File: src/rtl/instr_fetch.sv
// Instruction fetch sequencer: reads opcode/operand pairs for the current PC over a
// req/ack memory port, holds them for execute, then pulses pc_enable once per instruction.
module instr_fetch #(
    parameter int DATA_WIDTH  = 16,
    parameter int ACK_TIMEOUT = 255
) (
    input  logic                  clk,
    input  logic                  reset,
    input  logic                  fetch_enable,
    input  logic [DATA_WIDTH-1:0] pc,
    output logic                  pc_enable,
    output logic                  mem_req,
    output logic [DATA_WIDTH:0]   mem_addr,
    input  logic                  mem_ack,
    input  logic [DATA_WIDTH-1:0] mem_rdata,
    output logic [DATA_WIDTH-1:0] opcode,
    output logic [DATA_WIDTH-1:0] operand,
    output logic                  instr_valid,
    input  logic                  exec_done,
    output logic                  fetch_err,
    output logic [DATA_WIDTH-1:0] instr_count,
    output logic [2:0]            fetch_state
);

    typedef enum logic [2:0] {
        S_IDLE      = 3'd0,
        S_FETCH_OP  = 3'd1,
        S_FETCH_ARG = 3'd2,
        S_ISSUE     = 3'd3,
        S_ADVANCE   = 3'd4,
        S_ERROR     = 3'd5
    } state_e;

    // wait_q counts missed-ack cycles 0..ACK_TIMEOUT-1; the last one trips the error
    localparam int WCW = (ACK_TIMEOUT > 1) ? $clog2(ACK_TIMEOUT) : 1;
    localparam logic [WCW-1:0] WAIT_LAST = WCW'((ACK_TIMEOUT > 0) ? ACK_TIMEOUT - 1 : 0);

    state_e                  state_q, state_d;
    logic [WCW-1:0]          wait_q;
    logic [DATA_WIDTH:0]     addr_q;
    logic [DATA_WIDTH-1:0]   opcode_q, operand_q, count_q;
    logic                    mem_req_q, instr_valid_q, pc_enable_q, fetch_err_q;
    logic                    in_fetch, timeout;

    always_comb begin
        state_d  = state_q;
        in_fetch = (state_q == S_FETCH_OP) || (state_q == S_FETCH_ARG);
        timeout  = in_fetch && !mem_ack && (ACK_TIMEOUT != 0) && (wait_q == WAIT_LAST);
        case (state_q)
            S_IDLE:      if (fetch_enable) state_d = S_FETCH_OP;
            S_FETCH_OP:  if (mem_ack) state_d = S_FETCH_ARG;
                         else if (timeout) state_d = S_ERROR;
            S_FETCH_ARG: if (mem_ack) state_d = S_ISSUE;
                         else if (timeout) state_d = S_ERROR;
            S_ISSUE:     if (exec_done) state_d = S_ADVANCE;
            S_ADVANCE:   state_d = fetch_enable ? S_FETCH_OP : S_IDLE;
            S_ERROR:     state_d = S_ERROR;
            default:     state_d = S_IDLE;
        endcase
        // pc is live during fetch so the post-branch PC is used in the first fetch cycle
        mem_addr = in_fetch ? {pc, state_q == S_FETCH_ARG} : addr_q;
    end

    always_ff @(posedge clk or negedge reset) begin
        if (!reset) begin
            state_q       <= S_IDLE;
            wait_q        <= '0;
            addr_q        <= '0;
            opcode_q      <= '0;
            operand_q     <= '0;
            count_q       <= '0;
            mem_req_q     <= 1'b0;
            instr_valid_q <= 1'b0;
            pc_enable_q   <= 1'b0;
            fetch_err_q   <= 1'b0;
        end else begin
            state_q       <= state_d;
            mem_req_q     <= (state_d == S_FETCH_OP) || (state_d == S_FETCH_ARG);
            instr_valid_q <= (state_d == S_ISSUE);
            pc_enable_q   <= (state_d == S_ADVANCE);
            if (state_d == S_ERROR) fetch_err_q <= 1'b1;
            wait_q        <= (in_fetch && !mem_ack) ? wait_q + WCW'(1) : '0;
            if (in_fetch) addr_q <= mem_addr;
            if (state_q == S_FETCH_OP && mem_ack) opcode_q <= mem_rdata;
            if (state_q == S_FETCH_ARG && mem_ack) operand_q <= mem_rdata;
            if (state_q == S_ADVANCE) count_q <= count_q + DATA_WIDTH'(1);
        end
    end

    assign pc_enable   = pc_enable_q;
    assign mem_req     = mem_req_q;
    assign opcode      = opcode_q;
    assign operand     = operand_q;
    assign instr_valid = instr_valid_q;
    assign fetch_err   = fetch_err_q;
    assign instr_count = count_q;
    assign fetch_state = state_q;

endmodule

File: config.mk
export PLATFORM = ihp-sg13g2
export DESIGN_NAME = instr_fetch
export DESIGN_NICKNAME = d
export VERILOG_FILES = /design/src/rtl/instr_fetch.sv
export SDC_FILE = /design/constraint.sdc
export NUM_CORES = 1
export LEC_CHECK = 0
export BUFFER_PORTS_ARGS = -buffer_cell sg13g2_buf_4
export CAP_MARGIN = 15
export CORE_UTILIZATION = 56
export DETAILED_ROUTE_END_ITERATION = 7
export MAX_ROUTING_LAYER = Metal4
export PLACE_DENSITY = 0.9
export SLEW_MARGIN = 5
export SYNTH_ARGS = -nofsm -noshare
export SYNTH_HDL_FRONTEND = slang
export SYNTH_SLANG_ARGS = --single-unit
File: constraint.sdc
create_clock -name clk -period 1.7 [get_ports clk]
set_input_delay 0.085 -clock clk [delete_from_list [all_inputs] [get_ports clk]]
set_output_delay 0.085 -clock clk [all_outputs]
set_load 0.005 [all_outputs]
File: ihp-sg13g2_excerpts/config.mk
# Some lines of ihp-sg13g2/config.mk
# A value set with ?= is a default, which the design's own settings replace.
export DONT_USE_CELLS += \
sg13g2_lgcp_1 \
sg13g2_sighold \
sg13g2_slgcp_1 \
sg13g2_dfrbp_2
export MIN_ROUTING_LAYER    ?= Metal2
export MAX_ROUTING_LAYER    ?= Metal5
File: ihp-sg13g2_excerpts/tech.lef
# Some lines of ihp-sg13g2/lef/sg13g2_tech.lef
LAYER Metal1
  TYPE ROUTING ;
  DIRECTION HORIZONTAL ;
  PITCH 0.42 ;
  WIDTH 0.16 ;
END Metal1
LAYER Metal2
  TYPE ROUTING ;
  DIRECTION VERTICAL ;
  PITCH 0.48 ;
  WIDTH 0.20 ;
END Metal2
LAYER Metal3
  TYPE ROUTING ;
  DIRECTION HORIZONTAL ;
  PITCH 0.42 ;
  WIDTH 0.20 ;
END Metal3
LAYER Metal4
  TYPE ROUTING ;
  DIRECTION VERTICAL ;
  PITCH 0.48 ;
  WIDTH 0.20 ;
END Metal4
LAYER Metal5
  TYPE ROUTING ;
  DIRECTION HORIZONTAL ;
  PITCH 0.42 ;
  WIDTH 0.20 ;
END Metal5
# Some lines of ihp-sg13g2/lef/sg13g2_stdcell.lef
SITE CoreSite
  CLASS CORE ;
  SIZE 0.48 BY 3.78 ;
END CoreSite
File: ihp-sg13g2_excerpts/setRC.tcl
# Some lines of ihp-sg13g2/setRC.tcl
# Resistance in kohm and capacitance in pF, per um of wire. Final timing uses extracted values instead.
set_layer_rc -layer Metal2 -resistance 2.53519E-03 -capacitance 1.69121E-04
set_layer_rc -layer Metal3 -resistance 1.54329E-03 -capacitance 1.82832E-04
set_layer_rc -layer Metal4 -resistance 6.31424E-04 -capacitance 1.66454E-04
set_layer_rc -layer Metal5 -resistance 6.84051E-04 -capacitance 8.57431E-05
set_wire_rc -signal -resistance 2.07259E-03 -capacitance 1.73072E-04
set_wire_rc -clock -resistance 2.48603E-03 -capacitance 1.44812E-04
File: ihp-sg13g2_excerpts/cells.lib
/* Parts of the Liberty data used for synthesis and timing (excerpt, values as in the source). It
   holds, for a selection of cell families, the type with the most total area after synthesis of the
   first run. Some cells of the worst setup path after layout of the first run are included. Delay
   tables are given for some arcs of that path, cut to the rows and columns near its slews and
   loads. Where several tables fit an arc's edges, the slowest sets its delay; tables that set no
   delay on this path are left out. The other tables are samples, cut to their first index points.
   Other cells, attributes and tables are omitted. */
/* ihp-sg13g2/lib/sg13g2_stdcell_typ_1p20V_25C.lib */
library (sg13g2_stdcell_typ_1p20V_25C) {
  delay_model : table_lookup;
  capacitive_load_unit (1,pf);
  leakage_power_unit : "1pW";
  time_unit : "1ns";
  voltage_unit : "1V";
  nom_temperature : 25;
  nom_voltage : 1.2;
  operating_conditions (sg13g2_stdcell_typ_1p20V_25C) {
    process : 1;
    temperature : 25;
    voltage : 1.2;
  }
  power_lut_template (POWER_7x7ds1) {
    variable_1 : input_transition_time;
    variable_2 : total_output_net_capacitance;
  }
  lu_table_template (TIMING_DELAY_7x7ds1) {
    variable_1 : input_net_transition;
    variable_2 : total_output_net_capacitance;
  }
  power_lut_template (passive_POWER_7x1ds1) {
    variable_1 : input_transition_time;
  }
  cell (sg13g2_buf_1) {
    area : 7.2576;
    pin (X) {
      direction : "output";
      function : "A";
      timing () {
        related_pin : "A";
        timing_sense : positive_unate;
        timing_type : combinational;
        cell_rise (TIMING_DELAY_7x7ds1) {
          index_1 ("0.0966, 0.174, 0.3294");
          index_2 ("0.0234, 0.039, 0.0648");
          values ( \
            "0.149228, 0.192875, 0.26469", \
            "0.170779, 0.214343, 0.286279", \
            "0.202704, 0.246186, 0.317797" \
          );
        }
      }
    }
    pin (A) {
      direction : "input";
      capacitance : 0.00226339;
    }
  }
  cell (sg13g2_buf_4) {
    area : 14.5152;
    pin (X) {
      direction : "output";
      function : "A";
      timing () {
        related_pin : "A";
        timing_sense : positive_unate;
        timing_type : combinational;
        cell_fall (TIMING_DELAY_7x7ds1) {
          index_1 ("0.0186, 0.0966");
          index_2 ("0.001, 0.0936");
          values ( \
            "0.0624446, 0.126646", \
            "0.0998451, 0.165055" \
          );
        }
      }
    }
    pin (A) {
      direction : "input";
      capacitance : 0.00370215;
    }
  }
  cell (sg13g2_dfrbpq_1) {
    area : 48.9888;
    cell_leakage_power : 510.516;
    pin (Q) {
      direction : "output";
      function : "IQ";
      timing () {
        related_pin : "CLK";
        timing_sense : non_unate;
        timing_type : rising_edge;
        cell_rise (TIMING_DELAY_7x7ds1) {
          index_1 ("0.0186, 0.0966, 0.174");
          index_2 ("0.039, 0.0648");
          values ( \
            "0.264872, 0.336742", \
            "0.303134, 0.374646", \
            "0.328671, 0.400172" \
          );
        }
      }
    }
    pin (CLK) {
      direction : "input";
      capacitance : 0.00276968;
      internal_power () {
        rise_power (passive_POWER_7x1ds1) {
          index_1 ("0.0186, 0.0966");
          values ( \
            "0.0110468, 0.0106605" \
          );
        }
      }
    }
    pin (D) {
      direction : "input";
      capacitance : 0.00141962;
    }
    pin (RESET_B) {
      direction : "input";
      capacitance : 0.00508666;
    }
    ff (IQ,IQN) {
      clear : "RESET_B'";
      clocked_on : "CLK";
      next_state : "D";
    }
  }
  cell (sg13g2_mux2_1) {
    area : 18.144;
    cell_leakage_power : 246.339;
    pin (X) {
      direction : "output";
      function : "(!S*A0)+(S*A1)";
      timing () {
        related_pin : "S";
        timing_sense : negative_unate;
        timing_type : combinational;
        when : "(A0 * !A1)";
        cell_fall (TIMING_DELAY_7x7ds1) {
          index_1 ("0.174, 0.3294");
          index_2 ("0.001, 0.0234");
          values ( \
            "0.193266, 0.259153", \
            "0.223782, 0.289763" \
          );
        }
      }
      internal_power () {
        related_pin : "S";
        rise_power (POWER_7x7ds1) {
          index_1 ("0.0186, 0.0966, 0.174");
          index_2 ("0.001, 0.0234, 0.039");
          values ( \
            "0.00907677, 0.00945737, 0.00948487", \
            "0.00898543, 0.00934673, 0.00940513", \
            "0.00895423, 0.00924473, 0.00930633" \
          );
        }
      }
    }
    pin (A0) {
      direction : "input";
      capacitance : 0.00278055;
    }
    pin (A1) {
      direction : "input";
      capacitance : 0.00288461;
    }
    pin (S) {
      direction : "input";
      capacitance : 0.00505031;
    }
  }
  cell (sg13g2_nor2_2) {
    area : 10.8864;
    pin (Y) {
      direction : "output";
      function : "!(A+B)";
      timing () {
        related_pin : "B";
        timing_sense : negative_unate;
        timing_type : combinational;
        cell_rise (TIMING_DELAY_7x7ds1) {
          index_1 ("0.0186, 0.0966, 0.174");
          index_2 ("0.0234, 0.039, 0.0648");
          values ( \
            "0.0993172, 0.144975, 0.219761", \
            "0.133242, 0.179925, 0.255235", \
            "0.161613, 0.212425, 0.289809" \
          );
        }
      }
    }
    pin (A) {
      direction : "input";
      capacitance : 0.00580332;
    }
    pin (B) {
      direction : "input";
      capacitance : 0.00560432;
    }
  }
  cell (sg13g2_xnor2_1) {
    area : 14.5152;
    cell_leakage_power : 194.767;
    pin (Y) {
      direction : "output";
      function : "!(A^B)";
      timing () {
        related_pin : "B";
        timing_sense : non_unate;
        timing_type : combinational;
        cell_fall (TIMING_DELAY_7x7ds1) {
          index_1 ("0.174, 0.3294");
          index_2 ("0.001, 0.0234");
          values ( \
            "0.0833229, 0.204682", \
            "0.103702, 0.256029" \
          );
        }
      }
    }
    pin (A) {
      direction : "input";
      capacitance : 0.00562179;
    }
    pin (B) {
      direction : "input";
      capacitance : 0.00508831;
    }
  }
}
Yosys cells after proc, flatten, opt, wreduce, memory -nomap -nowiden
Index checks and enable logic that the tools add are counted.
{"block": "op_classes", "eq_ne": 11, "add_sub_neg": 2, "n_reduce_logical": 8, "muxes": 9}
{"op": "3-bit one-hot mux with 6 select lines", "count": 1}
{"op": "17-bit 2-to-1 mux", "count": 1}
{"op": "16-bit by 1-bit adder with 16-bit output (second input constant)", "count": 1}
{"op": "3-bit 2-to-1 mux", "count": 5}
{"op": "3-bit by 2-bit == test with 1-bit output (second input constant)", "count": 4}
{"op": "3-bit == test (second input constant)", "count": 4}
{"op": "8-bit by 1-bit adder with 8-bit output (second input constant)", "count": 1}
{"op": "8-bit == test (second input constant)", "count": 1}
{"op": "8-bit 2-to-1 mux", "count": 1}
{"op": "3-bit by 1-bit == test with 1-bit output (second input constant)", "count": 2}
{"op": "1-bit logical AND", "count": 4}
{"op": "3-bit logical NOT", "count": 1}
{"op": "1-bit logical OR", "count": 2}
{"op": "1-bit logical NOT", "count": 1}
{"op": "1-bit 2-to-1 mux", "count": 1}
{"block": "word_totals", "elab_cells": 40, "regBits": 80, "out_inout_bits": 72, "inputBits": 37}

Logic depth before layout (Yosys ltp)
Gate-level depths: netlist of the first run.
{"block": "depth", "word_depth": 9, "ltp_mapped": 6, "mapped_depth_nobuf": 4}

Worst setup path after synthesis of the first run
No wires, ideal clock.
{"block": "synth_timing", "path_type": "register -> register", "startpoint": "register state_q[0] (netlist: fetch_state[0])", "endpoint": "register opcode_q[10] (netlist: opcode[10])", "path_stages_with_launch": 6, "setup_time_ns": 0.122, "arrival_time_ns": 1.008, "synth_period_minus_slack_ns": 1.130, "n_path_buf": 2, "required_ns": 1.578, "setup_slack_ns": 0.570, "path_cell_list": "dfrbpq_1 > buf_8 > inv_4 > nor4_2 > buf_8 > mux2_1"}
{"block": "synth_via", "elab_chain_len": 2}
{"item": "start: declaration", "line": "38", "text": "state_e state_q, state_d;"}
{"item": "start signal: assignment", "line": "77", "text": "state_q <= state_d;"}
{"item": "3-bit by 1-bit == test with 1-bit output", "line": "84", "text": "if (state_q == S_FETCH_OP && mem_ack) opcode_q <= mem_rdata;"}
{"item": "1-bit logical AND", "line": "84"}
{"item": "end signal: assignment", "line": "84"}
{"item": "end: declaration", "line": "41", "text": "logic [DATA_WIDTH-1:0] opcode_q, operand_q, count_q;"}
Every way passes these cells.
A chain may end at the register's enable or synchronous reset.

Worst setup path after layout of the first run
{"block": "layout_timing", "startpoint": "register state_q[0] (netlist: fetch_state[0])", "endpoint": "output port mem_addr[2]"}
{"block": "layout_via", "elab_chain_len": 3, "word_cells_on_any_way": 4, "classes_between": "eq/ne: 2; mux: 1; reduce/logical: 1"}
{"item": "3-bit by 1-bit == test with 1-bit output / 3-bit by 2-bit == test with 1-bit output (equally long branches)", "line": "47", "text": "in_fetch = (state_q == S_FETCH_OP) || (state_q == S_FETCH_ARG);"}
{"item": "1-bit logical OR (*)", "line": "47"}
{"item": "17-bit 2-to-1 mux (*)", "line": "61", "text": "mem_addr = in_fetch ? {pc, state_q == S_FETCH_ARG} : addr_q;"}
{"item": "end: declaration", "line": "13", "text": "output logic [DATA_WIDTH:0] mem_addr,"}
Mark *: on every way between the ends. The rest lies on a longest branch, timed or not.

Cells and area after synthesis of the first run, for the excerpt's cell types
{"lib_cell": "dfrbpq_1", "count": 80, "total_area_um2": 3919.1}
{"lib_cell": "mux2_1", "count": 64, "total_area_um2": 1161.2}
{"lib_cell": "xnor2_1", "count": 15, "total_area_um2": 217.7}
{"lib_cell": "buf_1", "count": 2, "total_area_um2": 14.5}
{"lib_cell": "nor2_2", "count": 1, "total_area_um2": 10.9}
{"lib_cell": "types not in the excerpt (23)", "count": 89, "total_area_um2": 938.0}
{"lib_cell": "total", "count": 251, "total_area_um2": 6261.5}

Cell delays on the worst setup path of the routed design of the first run
Extracted parasitics: loads include the wires, and delays are computed at the effective capacitance, not at the whole load.
{"block": "layout_path_start", "path_type": "register -> output", "launch_clock_arrival_ns": 0.3287}
{"lib_cell": "dfrbpq_1", "arc": "CLK -> Q", "edge_in_out": "rise -> rise", "input_wire_delay_ns": 0.0000, "in_slew_ns": 0.0318, "load_cap_pF": 0.0454, "arc_delay_ns": 0.2891, "out_arrival_ns": 0.6178}
{"lib_cell": "xnor2_1", "arc": "B -> Y", "edge_in_out": "rise -> fall", "input_wire_delay_ns": 0.0002, "in_slew_ns": 0.1888, "load_cap_pF": 0.0098, "arc_delay_ns": 0.1337, "out_arrival_ns": 0.7518}
{"lib_cell": "nor2_2", "arc": "B -> Y", "edge_in_out": "fall -> rise", "input_wire_delay_ns": 0.0001, "in_slew_ns": 0.0851, "load_cap_pF": 0.0309, "arc_delay_ns": 0.1503, "out_arrival_ns": 0.9022}
{"lib_cell": "buf_1", "arc": "A -> X", "edge_in_out": "rise -> rise", "input_wire_delay_ns": 0.0003, "in_slew_ns": 0.1447, "load_cap_pF": 0.0430, "arc_delay_ns": 0.2172, "out_arrival_ns": 1.1197}
{"lib_cell": "mux2_1", "arc": "S -> X", "edge_in_out": "rise -> fall", "input_wire_delay_ns": 0.0004, "in_slew_ns": 0.1804, "load_cap_pF": 0.0043, "arc_delay_ns": 0.2041, "out_arrival_ns": 1.3242}
{"lib_cell": "buf_4", "arc": "A -> X", "edge_in_out": "fall -> fall", "input_wire_delay_ns": 0.0000, "in_slew_ns": 0.0381, "load_cap_pF": 0.0155, "arc_delay_ns": 0.0818, "out_arrival_ns": 1.4060}
{"block": "layout_path_end", "arrival_time_ns": 1.4063, "required_ns": 1.6150, "setup_slack_ns": 0.2087}

==> results of run 1 <==
[power breakdown]
group / internal [W] / switching [W]
Sequential: 0.00351 / 0.000328
Clock: 0.000708 / 0.000479
Combinational: 0.00173 / 0.000971
Total: 0.00595 / 0.00178
[registers in the layout, summed over array words and instances, names as in the netlist]
register	flops
instr_valid	1
fetch_state	3
instr_count	16
opcode	16
fetch_err	1
operand	16
addr_q	17
pc_enable	1
mem_req	1
wait_q	8
[layer usage]
metal / vias to the layer above / part of all wire (%) / wire, um / track usage [%]
Metal1: 1306 / - / - / -
Metal2: 1245 / 61 / 8640 / 29.2
Metal3: 56 / 36 / 5140 / 12.8
Metal4: 0 / 2.4 / 343 / 0.0940
Metal5: - / 0 / 0 / -
[cell usage after synthesis]
library cell  number
mux2_1            64
nor3_1             2
or3_1              2
nand2_1           10
nand3_1            6
nand2b_1           2
xor2_1             9
nor2_2             1
nand4_1            8
nand2b_2           1
buf_1              2
buf_2              3
nor2b_1            3
inv_1              4
xnor2_1           15
a22oi_1            1
nand3b_1           1
and3_1             2
and2_1             2
buf_8              4
dfrbpq_1          80
and4_1             2
inv_4              1
a21oi_1            3
nor2_1            12
o21ai_1            7
or2_1              2
nor4_2             2
[final timing paths]
check                                 from              end  cells after the start
max                         fetch_state[0]      mem_addr[2]                      5
min                           fetch_enable   fetch_state[0]                      5
max reg2reg                 instr_count[0]  instr_count[15]                      4
min reg2reg                instr_count[15]  instr_count[15]                      1
max in group asynchronous            reset       addr_q[11]                      4
min in group asynchronous            reset       operand[3]                      2
[cell type report]
type / count / share of cell area (%)
multi-input combinational: 157 / 24.5
timing repair buffer: 172 / 26.5
sequential: 80 / 44.1
clock buffer: 17 / 4.41
inverter: 5 / 0.368
[critical path: cells and delay by family, from the launching register on]
family | cells | cell delay [ps]
buf+inv | 2 | 300
simple gates | 1 | 150
flops | 1 | 290
xor+xnor | 1 | 130
mux | 1 | 200
[per-stage QoR]
stage / util (%) / power [W]
after floorplan: - / 0.00511
after global placement: 73.7 / 0.00633
after detailed placement: 73.7 / 0.00642
after CTS: 82.7 / 0.00765
after global routing: 82.7 / 0.00805
final: 82.7 / 0.00773
[logic make-up (layout without fill, tap and decap cells)]
family,Yosys count,in the layout
mux,64,64
simple gates,58,58
buf+inv,14,194
xor+xnor,24,24
flops,80,80
compound gates,11,11
[what timing repair did]
action | in CTS | in global routing
gates resized for setup | 0 | 1
endpoints found under the hold margin | 52 | 0
setup buffers | 0 | 0
setup endpoints to repair | 0 | 4
hold buffers | 35 | 0
==> metrics.txt, run 1 <==
DIE HEIGHT 141 um; Clock Path Buffers 2; NumNets Final 470; post-synthesis xor/xnor area fraction approximately 5.6%; synthesized area per cell 24.9 um2; Max Fclk 671 MHz; post-synthesis sequential area ratio 62.6%; Synth Instances 251; IO Port Bufs 108; most common cell after layout, fill and taps aside buf_4; hold slack 115 ps; Sink Count 80; Final setup viols 0; Setup crit end kind primary output; RSZ-0062 raised after global routing no; WL per Instance around 33 um; CTS tree done; Seq cells post-synth 80; placed cell area 7910 um2; share of cells above drive strength 1 31.3%; DRC 0; Routed Antenna Nets 0; Synth Net Count roughly 290; setup_tns 0 ps; outcome finished, violations left; failing checks max-fanout violations; # Taps 0; simple-gate share of the synthesized area 8.98%; area of the multi-input gates 2180 um2; max_slew headroom 83.6%; cell area power density 871 nW/um2; post-DR vias/cell 6.05; Slew @ Worst Pin slightly above 400 ps; GRT overflow 0; Die Footprint 19800 um2; setup slack, reg-to-reg 320 ps; # IOs 109; largest area contributor in the synthesized netlist dfrbpq_1; Hold Crit Class in -> reg; top cell type's share of synthesized area 62.6%; std cell rows 27; Worst Clk Skew 4.07 ps; register area 3920 um2; n_diodes 0; final instance area between 8000 and 9000 um2; placed cells 379; crit-path cells xnor2_1, nor2_2, buf_1, mux2_1, buf_4; first-pass GRT wire length ~21 mm; final std cells w/o fill roughly 430; Vias 2607; fillers 325; WS Path Type reg -> out; post-synthesis compound-gate area fraction between 1.5 and 2%; cts bufs inserted 17; post-DP HPWL 9.83 mm; Leakage Power 213 nW; H-tree depth 4; Clk pin slew, worst setup/hold paths 30 ps; gr usage total 13.9%; VDD IR max 7.76 mV; Crit-path slowest cell dfrbpq_1; largest family of logic cells by synthesized area multiplexers; max cap viols 0; synth unique cells 28; DRT iter0 DRCs between 150 and 200; Initial Util 58.4%; Crit path largest cell delay 290 ps; pin count of the biggest net entering global routing 17; final worst-path cycle share 87.7%; commonest non-fill, non-tap cells in the layout 109 x buf_4, 80 x dfrbpq_1, 64 x mux2_1, 35 x dlygate4sd3_1, 25 x buf_1; Mapped Area around 6300 um2; Period minus WS final ~1500 ps; final worst slack 209 ps; Worst Path Required about 1600 ps; number of global-route vias before repair 2750; P&R area growth vs syn 41.8%; global placement routability congestion 0.630; pins over their fanout limit 1; root buf cell buf_4; top cells by area, synth dfrbpq_1 63%, mux2_1 19%, xnor2_1 3.5%; wirelength, routed roughly 14 mm; post-synthesis mux area share 18.5%; DR pass1 iterations 4; max-slew violation count 0; Yosys warning count 1; Critical Path Source Type flip-flop; critical path fanouts, max 7; DP Worst Slack 351 ps; Die X 141 um; Skew-Pair Late Insertion Delay 330 ps; initial antenna violation count 0; CP Data Arrival Time 1410 ps; Core Box Area 10700 um2; Final Hold Viols 0
No activity file was read; power rests on OpenSTA's default activity.
==> inputs of run 2 (changes only) <==
REMOVE_ABC_BUFFERS = 1   (was default)
==> metrics.txt, run 2 (synthesis results as in run 1) <==
GRT overflow 0; number of global-route vias before repair 2804; Slew @ Worst Pin 287 ps; share of cells above drive strength 1 31.2%; post-DP HPWL roughly 9.5 mm; most common cell after layout, fill and taps aside buf_4; # Taps 0; Period minus WS final about 1500 ps; max reg flops 17; Worst Path Required 1620 ps; std cell rows 27; IO Port Bufs 108; Flop pwr share between 40% and 50%; WL per Instance 32.6 um; Worst setup startpoint fetch_state[1]; Skew-Pair Late Insertion Delay 340 ps; DRC 0; Vias 2630; n_diodes 0; NumNets Final 472; final worst-path cycle share 88.9%; Int Pwr 0.00595 W; root buf cell buf_4; Clock Path Buffers 2; Setup crit end kind primary output; first-pass GRT wire length around 22 mm; wirelength, routed around 14 mm; Largest Register addr_q; failing checks max-fanout violations; VDD IR max 6.70 mV; outcome finished, violations left; DR pass1 iterations 4; Max Fclk 661 MHz; Worst Clk Skew ~3.5 ps; max cap viols 0; Final Hold Viols 0; RSZ-0062 raised after global routing no; fillers 335; max_slew headroom 88.6%; Hold Crit Class in -> reg; Clk pwr share 15.4%; initial antenna violation count 0; reg-to-reg startpoint fetch_state[0]; final std cells w/o fill 433; power after layout 0.00774 W; Die X 141 um; CP Data Arrival Time 1430 ps; Final setup viols 0; pin count of the biggest net entering global routing 17; H-tree depth 4; DP Worst Slack 392 ps; Initial Util 58.4%; final worst slack 188 ps; Leakage Power 211 nW; GRT Metal4 Usage 0.517%; Sink Count 80; CTS tree done; cts bufs inserted 17; Die Footprint 19800 um2; hold_sp fetch_enable; P&R area growth vs syn 42.0%; placed cells approximately 380; pins over their fanout limit 1; Critical Path Source Type flip-flop; GR peak layer Metal2; gr usage total 14.2%; # IOs 109; Routed Antenna Nets 0; critical path fanouts, max 8; commonest non-fill, non-tap cells in the layout 109 x buf_4, 80 x dfrbpq_1, 64 x mux2_1, 35 x dlygate4sd3_1, 27 x buf_1; max-slew violation count 0; cell area power density 870 nW/um2; grt Metal2 use 29.8%; Clk pin slew, worst setup/hold paths 40 ps; global placement routability congestion 0.614; WS Path Type reg -> out; Metal3 Use GR approximately 13%; switch share 23.1%; Core Box Area between 10000 and 15000 um2; post-DR vias/cell 6.07; DRT iter0 DRCs 163; Net Sw Power 0.00179 W; Logic pwr share a little over a third; DIE HEIGHT 141 um
-- run 2: changes by cell type in the layout (fill, tap and decap cells not counted) --
cell	change
buf_1	+2
-- run 2: cell type report --
class / instances / area (um2) / share of cell area (%)
Timing Repair Buffer: 174 / 2370 / 26.7
Sequential cell: 80 / 3920 / 44.1
Inverter: 5 / 32.7 / 0.367
Multi-Input combinational cell: 157 / 2180 / 24.5
Clock buffer: 17 / 392 / 4.41
-- run 2: worst paths after layout --
kind                                    to  cells past startpoint  slack (ps)
setup / recovery               mem_addr[3]                      5         190
hold / removal              fetch_state[0]                      5         120
setup reg to reg                opcode[15]                      5         300
hold reg to reg            instr_count[15]                      1         290
max in group asynchronous        addr_q[5]                      4         840
min in group asynchronous      operand[13]                      2         320
-- run 2: what timing repair did --
action	4_1_cts	5_1_grt
endpoints found under the setup margin	0	2
setup buffers	0	0
endpoints found under the hold margin	52	0
gates resized for setup	0	1
hold buffers	35	0
-- run 2: critical path: stages, from the launching register on --
cell and delay [ps]:
dfrbpq_1 280, xnor2_1 150, nor2_2 160, buf_1 200, mux2_1 210, buf_4 80
-- run 2: metrics by stage --
stage	instance area [um2]	utilization (%)	TNS [ps]	hold slack [ps]
detailed placement	7930	73.9	0	280
floorplan	6130	-	-4040	182
global placement	7930	73.9	0	280
global route	8890	82.9	0	103
finish	8890	82.9	0	121
CTS	8890	82.9	0	80.8
-- run 2: metal layers --
metal / vias to the layer above / part of all wire, % / wire length [um]
Metal4: 0 / 2.9 / 406
Metal1: 1314 / - / -
Metal2: 1251 / 61 / 8600
Metal3: 65 / 36 / 5100
Metal5: - / 0 / 0
-- run 2: power groups by stage --
| stage | sequential, W | clock (W) | combinational (W) |
|---|---|---|---|
| 2_1_floorplan | 0.00377 | 0 | 0.00128 |
| 3_3_place_gp | 0.00380 | 0 | 0.00252 |
| 3_5_place_dp | 0.00383 | 0 | 0.00257 |
| 4_1_cts | 0.00381 | 0.00119 | 0.00264 |
| 5_1_grt | 0.00390 | 0.00127 | 0.00288 |
| 6_report | 0.00384 | 0.00119 | 0.00271 |
==> inputs of run 3 (changes only) <==
CTS_CLUSTER_SIZE = 8   (was default)
SETUP_SLACK_MARGIN = 0.5   (was default)
==> metrics.txt, run 3 (synthesis results as in run 1) <==
outcome finished, violations left; failing checks max-fanout violations; Leakage Power 205 nW; GR peak layer Metal2; GRT Metal4 Usage 0.235%; Clock Path Buffers 2; Hold Crit Class in -> reg; Routed Antenna Nets 0; Final setup viols 0; Worst Clk Skew 2.96 ps; setup_tns 0 ps; final worst slack 451 ps; CP bufs+invs 3; max-slew violation count 0; std cell rows 27; Int Pwr 0.00626 W; Flop pwr share between 40% and 50%; final std cells w/o fill 453; critical path fanouts, max 6; Worst Path Required roughly 1600 ps; DR pass1 iterations 4; initial antenna violation count 0; post-DP HPWL between 9 and 10 mm; DIE HEIGHT approximately 140 um; max_slew headroom 89.4%; power after layout 0.00811 W; global placement routability congestion 0.614; Largest Register addr_q; Net Sw Power between 0.0015 and 0.002 W; crit-path cells xnor2_1, nor2_2, buf_8, buf_8, mux2_1, buf_4; RSZ-0062 raised after global routing yes; Sink Count 80; Hold Crit Depth 5; wirelength, routed 15.1 mm; Metal3 wire length 5.21 mm; H-tree depth 4; GRT overflow 0; most common cell after layout, fill and taps aside buf_4; DRC 0; Max Fclk 801 MHz; Vias around 2800; post-DR vias/cell 6.09; WS Path Type reg -> out; Period minus WS final 1250 ps; WL per Instance 33.4 um; Metal2 wire length 9.29 mm; number of global-route vias before repair 2820; Clk pin slew, worst setup/hold paths about 30 ps; DRT iter0 DRCs around 190; Die Footprint 19800 um2; cell mode on critical path buf_8; share of cells above drive strength 1 34.4%; n_diodes 0; Logic pwr share approximately two fifths; NumNets Final around 490; Setup crit end kind primary output; # IOs 109; Core Box Area approximately 11000 um2; max cap viols 0; DP Worst Slack slightly below 400 ps; # Taps 0; Slew @ Worst Pin 266 ps; fillers 284; pins over their fanout limit 1; Crit path largest cell delay around 200 ps; Die X around 140 um; hold slack 106 ps; pin count of the biggest net entering global routing 17; final worst-path cycle share roughly 73%; Crit path depth 6; CP Data Arrival Time 1160 ps; max reg flops 17; cts bufs inserted 17; first-pass GRT wire length between 20 and 25 mm; IO Port Bufs 108; Metal4 wire len about 640 um; grt Metal2 use 29.5%; Critical Path Source Type flip-flop; CTS tree done; Initial Util approximately 58%; register area 3930 um2; switch share approximately 23%; gr usage total 14.0%; Skew-Pair Late Insertion Delay 330 ps; area of the multi-input gates 2190 um2; root buf cell buf_4; CP delay by family, top buffers and inverters; placed cells 381; cell area power density 884 nW/um2; Crit-path slowest cell dfrbpq_2; commonest non-fill, non-tap cells in the layout 111 x buf_4, 73 x dfrbpq_1, 64 x mux2_1, 36 x buf_1, 35 x dlygate4sd3_1; VDD IR max 9.01 mV; Metal3 Use GR 12.7%; Clk pwr share 14.7%; P&R area growth vs syn 46.6%; Final Hold Viols 0; cells on worst reg2reg path 5
[run 3: cell count changes in the layout (fill, tap and decap cells not counted)]
cell      change
buf_8         +6
dfrbpq_1      -7
nand2_2       +1
buf_1         +9
nor2b_2       +2
buf_4         +2
nor2b_1       -2
buf_2         +3
dfrbpq_2      +7
nand2_1       -1
[run 3: worst paths after layout]
| kind | slack (ps) | startpoint | end |
|---|---|---|---|
| max in group asynchronous | 820 | reset | addr_q[5] |
| hold reg to reg | 280 | instr_count[15] | instr_count[15] |
| hold / removal | 110 | fetch_enable | fetch_state[0] |
| min in group asynchronous | 320 | reset | operand[11] |
| setup reg to reg | 510 | instr_count[1] | instr_count[11] |
| setup / recovery | 450 | fetch_state[1] | mem_addr[3] |
[run 3: layer usage]
| metal | part of all wire (%) | vias up |
|---|---|---|
| Metal1 | - | 1353 |
| Metal2 | 61 | 1313 |
| Metal3 | 34 | 91 |
| Metal4 | 4.2 | 0 |
| Metal5 | 0 | - |
[run 3: timing repair]
| item | in CTS | in global routing |
|---|---|---|
| endpoints found under the setup margin | 51 | 54 |
| gates resized for setup | 19 | 12 |
| gates cloned | 0 | 0 |
| hold buffers | 35 | 0 |
| pin swaps | 3 | 8 |
| setup buffers | 7 | 13 |
| endpoints found under the hold margin | 52 | 0 |
[run 3: final cells by class]
class                           count  share of cell area, %
Multi-Input combinational cell    157                   23.8
Timing Repair Buffer              194                   28.7
Sequential cell                    80                   42.8
Clock buffer                       17                   4.27
Inverter                            5                  0.356
[run 3: per-stage QoR]
stage,instance area (um2),util [%]
final,9180,85.6
after global routing,9180,85.6
after CTS,9050,84.4
after detailed placement,7930,73.9
after global placement,7930,73.9
after floorplan,6130,-
[run 3: worst reg2reg max path, stage by stage, from the launching register on]
cell and delay (ps):
dfrbpq_2 220, nand4_1 200, nor4_2 180, buf_2 150, nand3_1 160, xnor2_1 140
[run 3: power groups by stage]
stage,logic (W),clock network (W),registers (W)
global route,0.00328,0.00128,0.00389
finish,0.00309,0.00119,0.00383
global placement,0.00252,0,0.00380
CTS,0.00297,0.00119,0.00380
floorplan,0.00128,0,0.00377
detailed placement,0.00257,0,0.00383
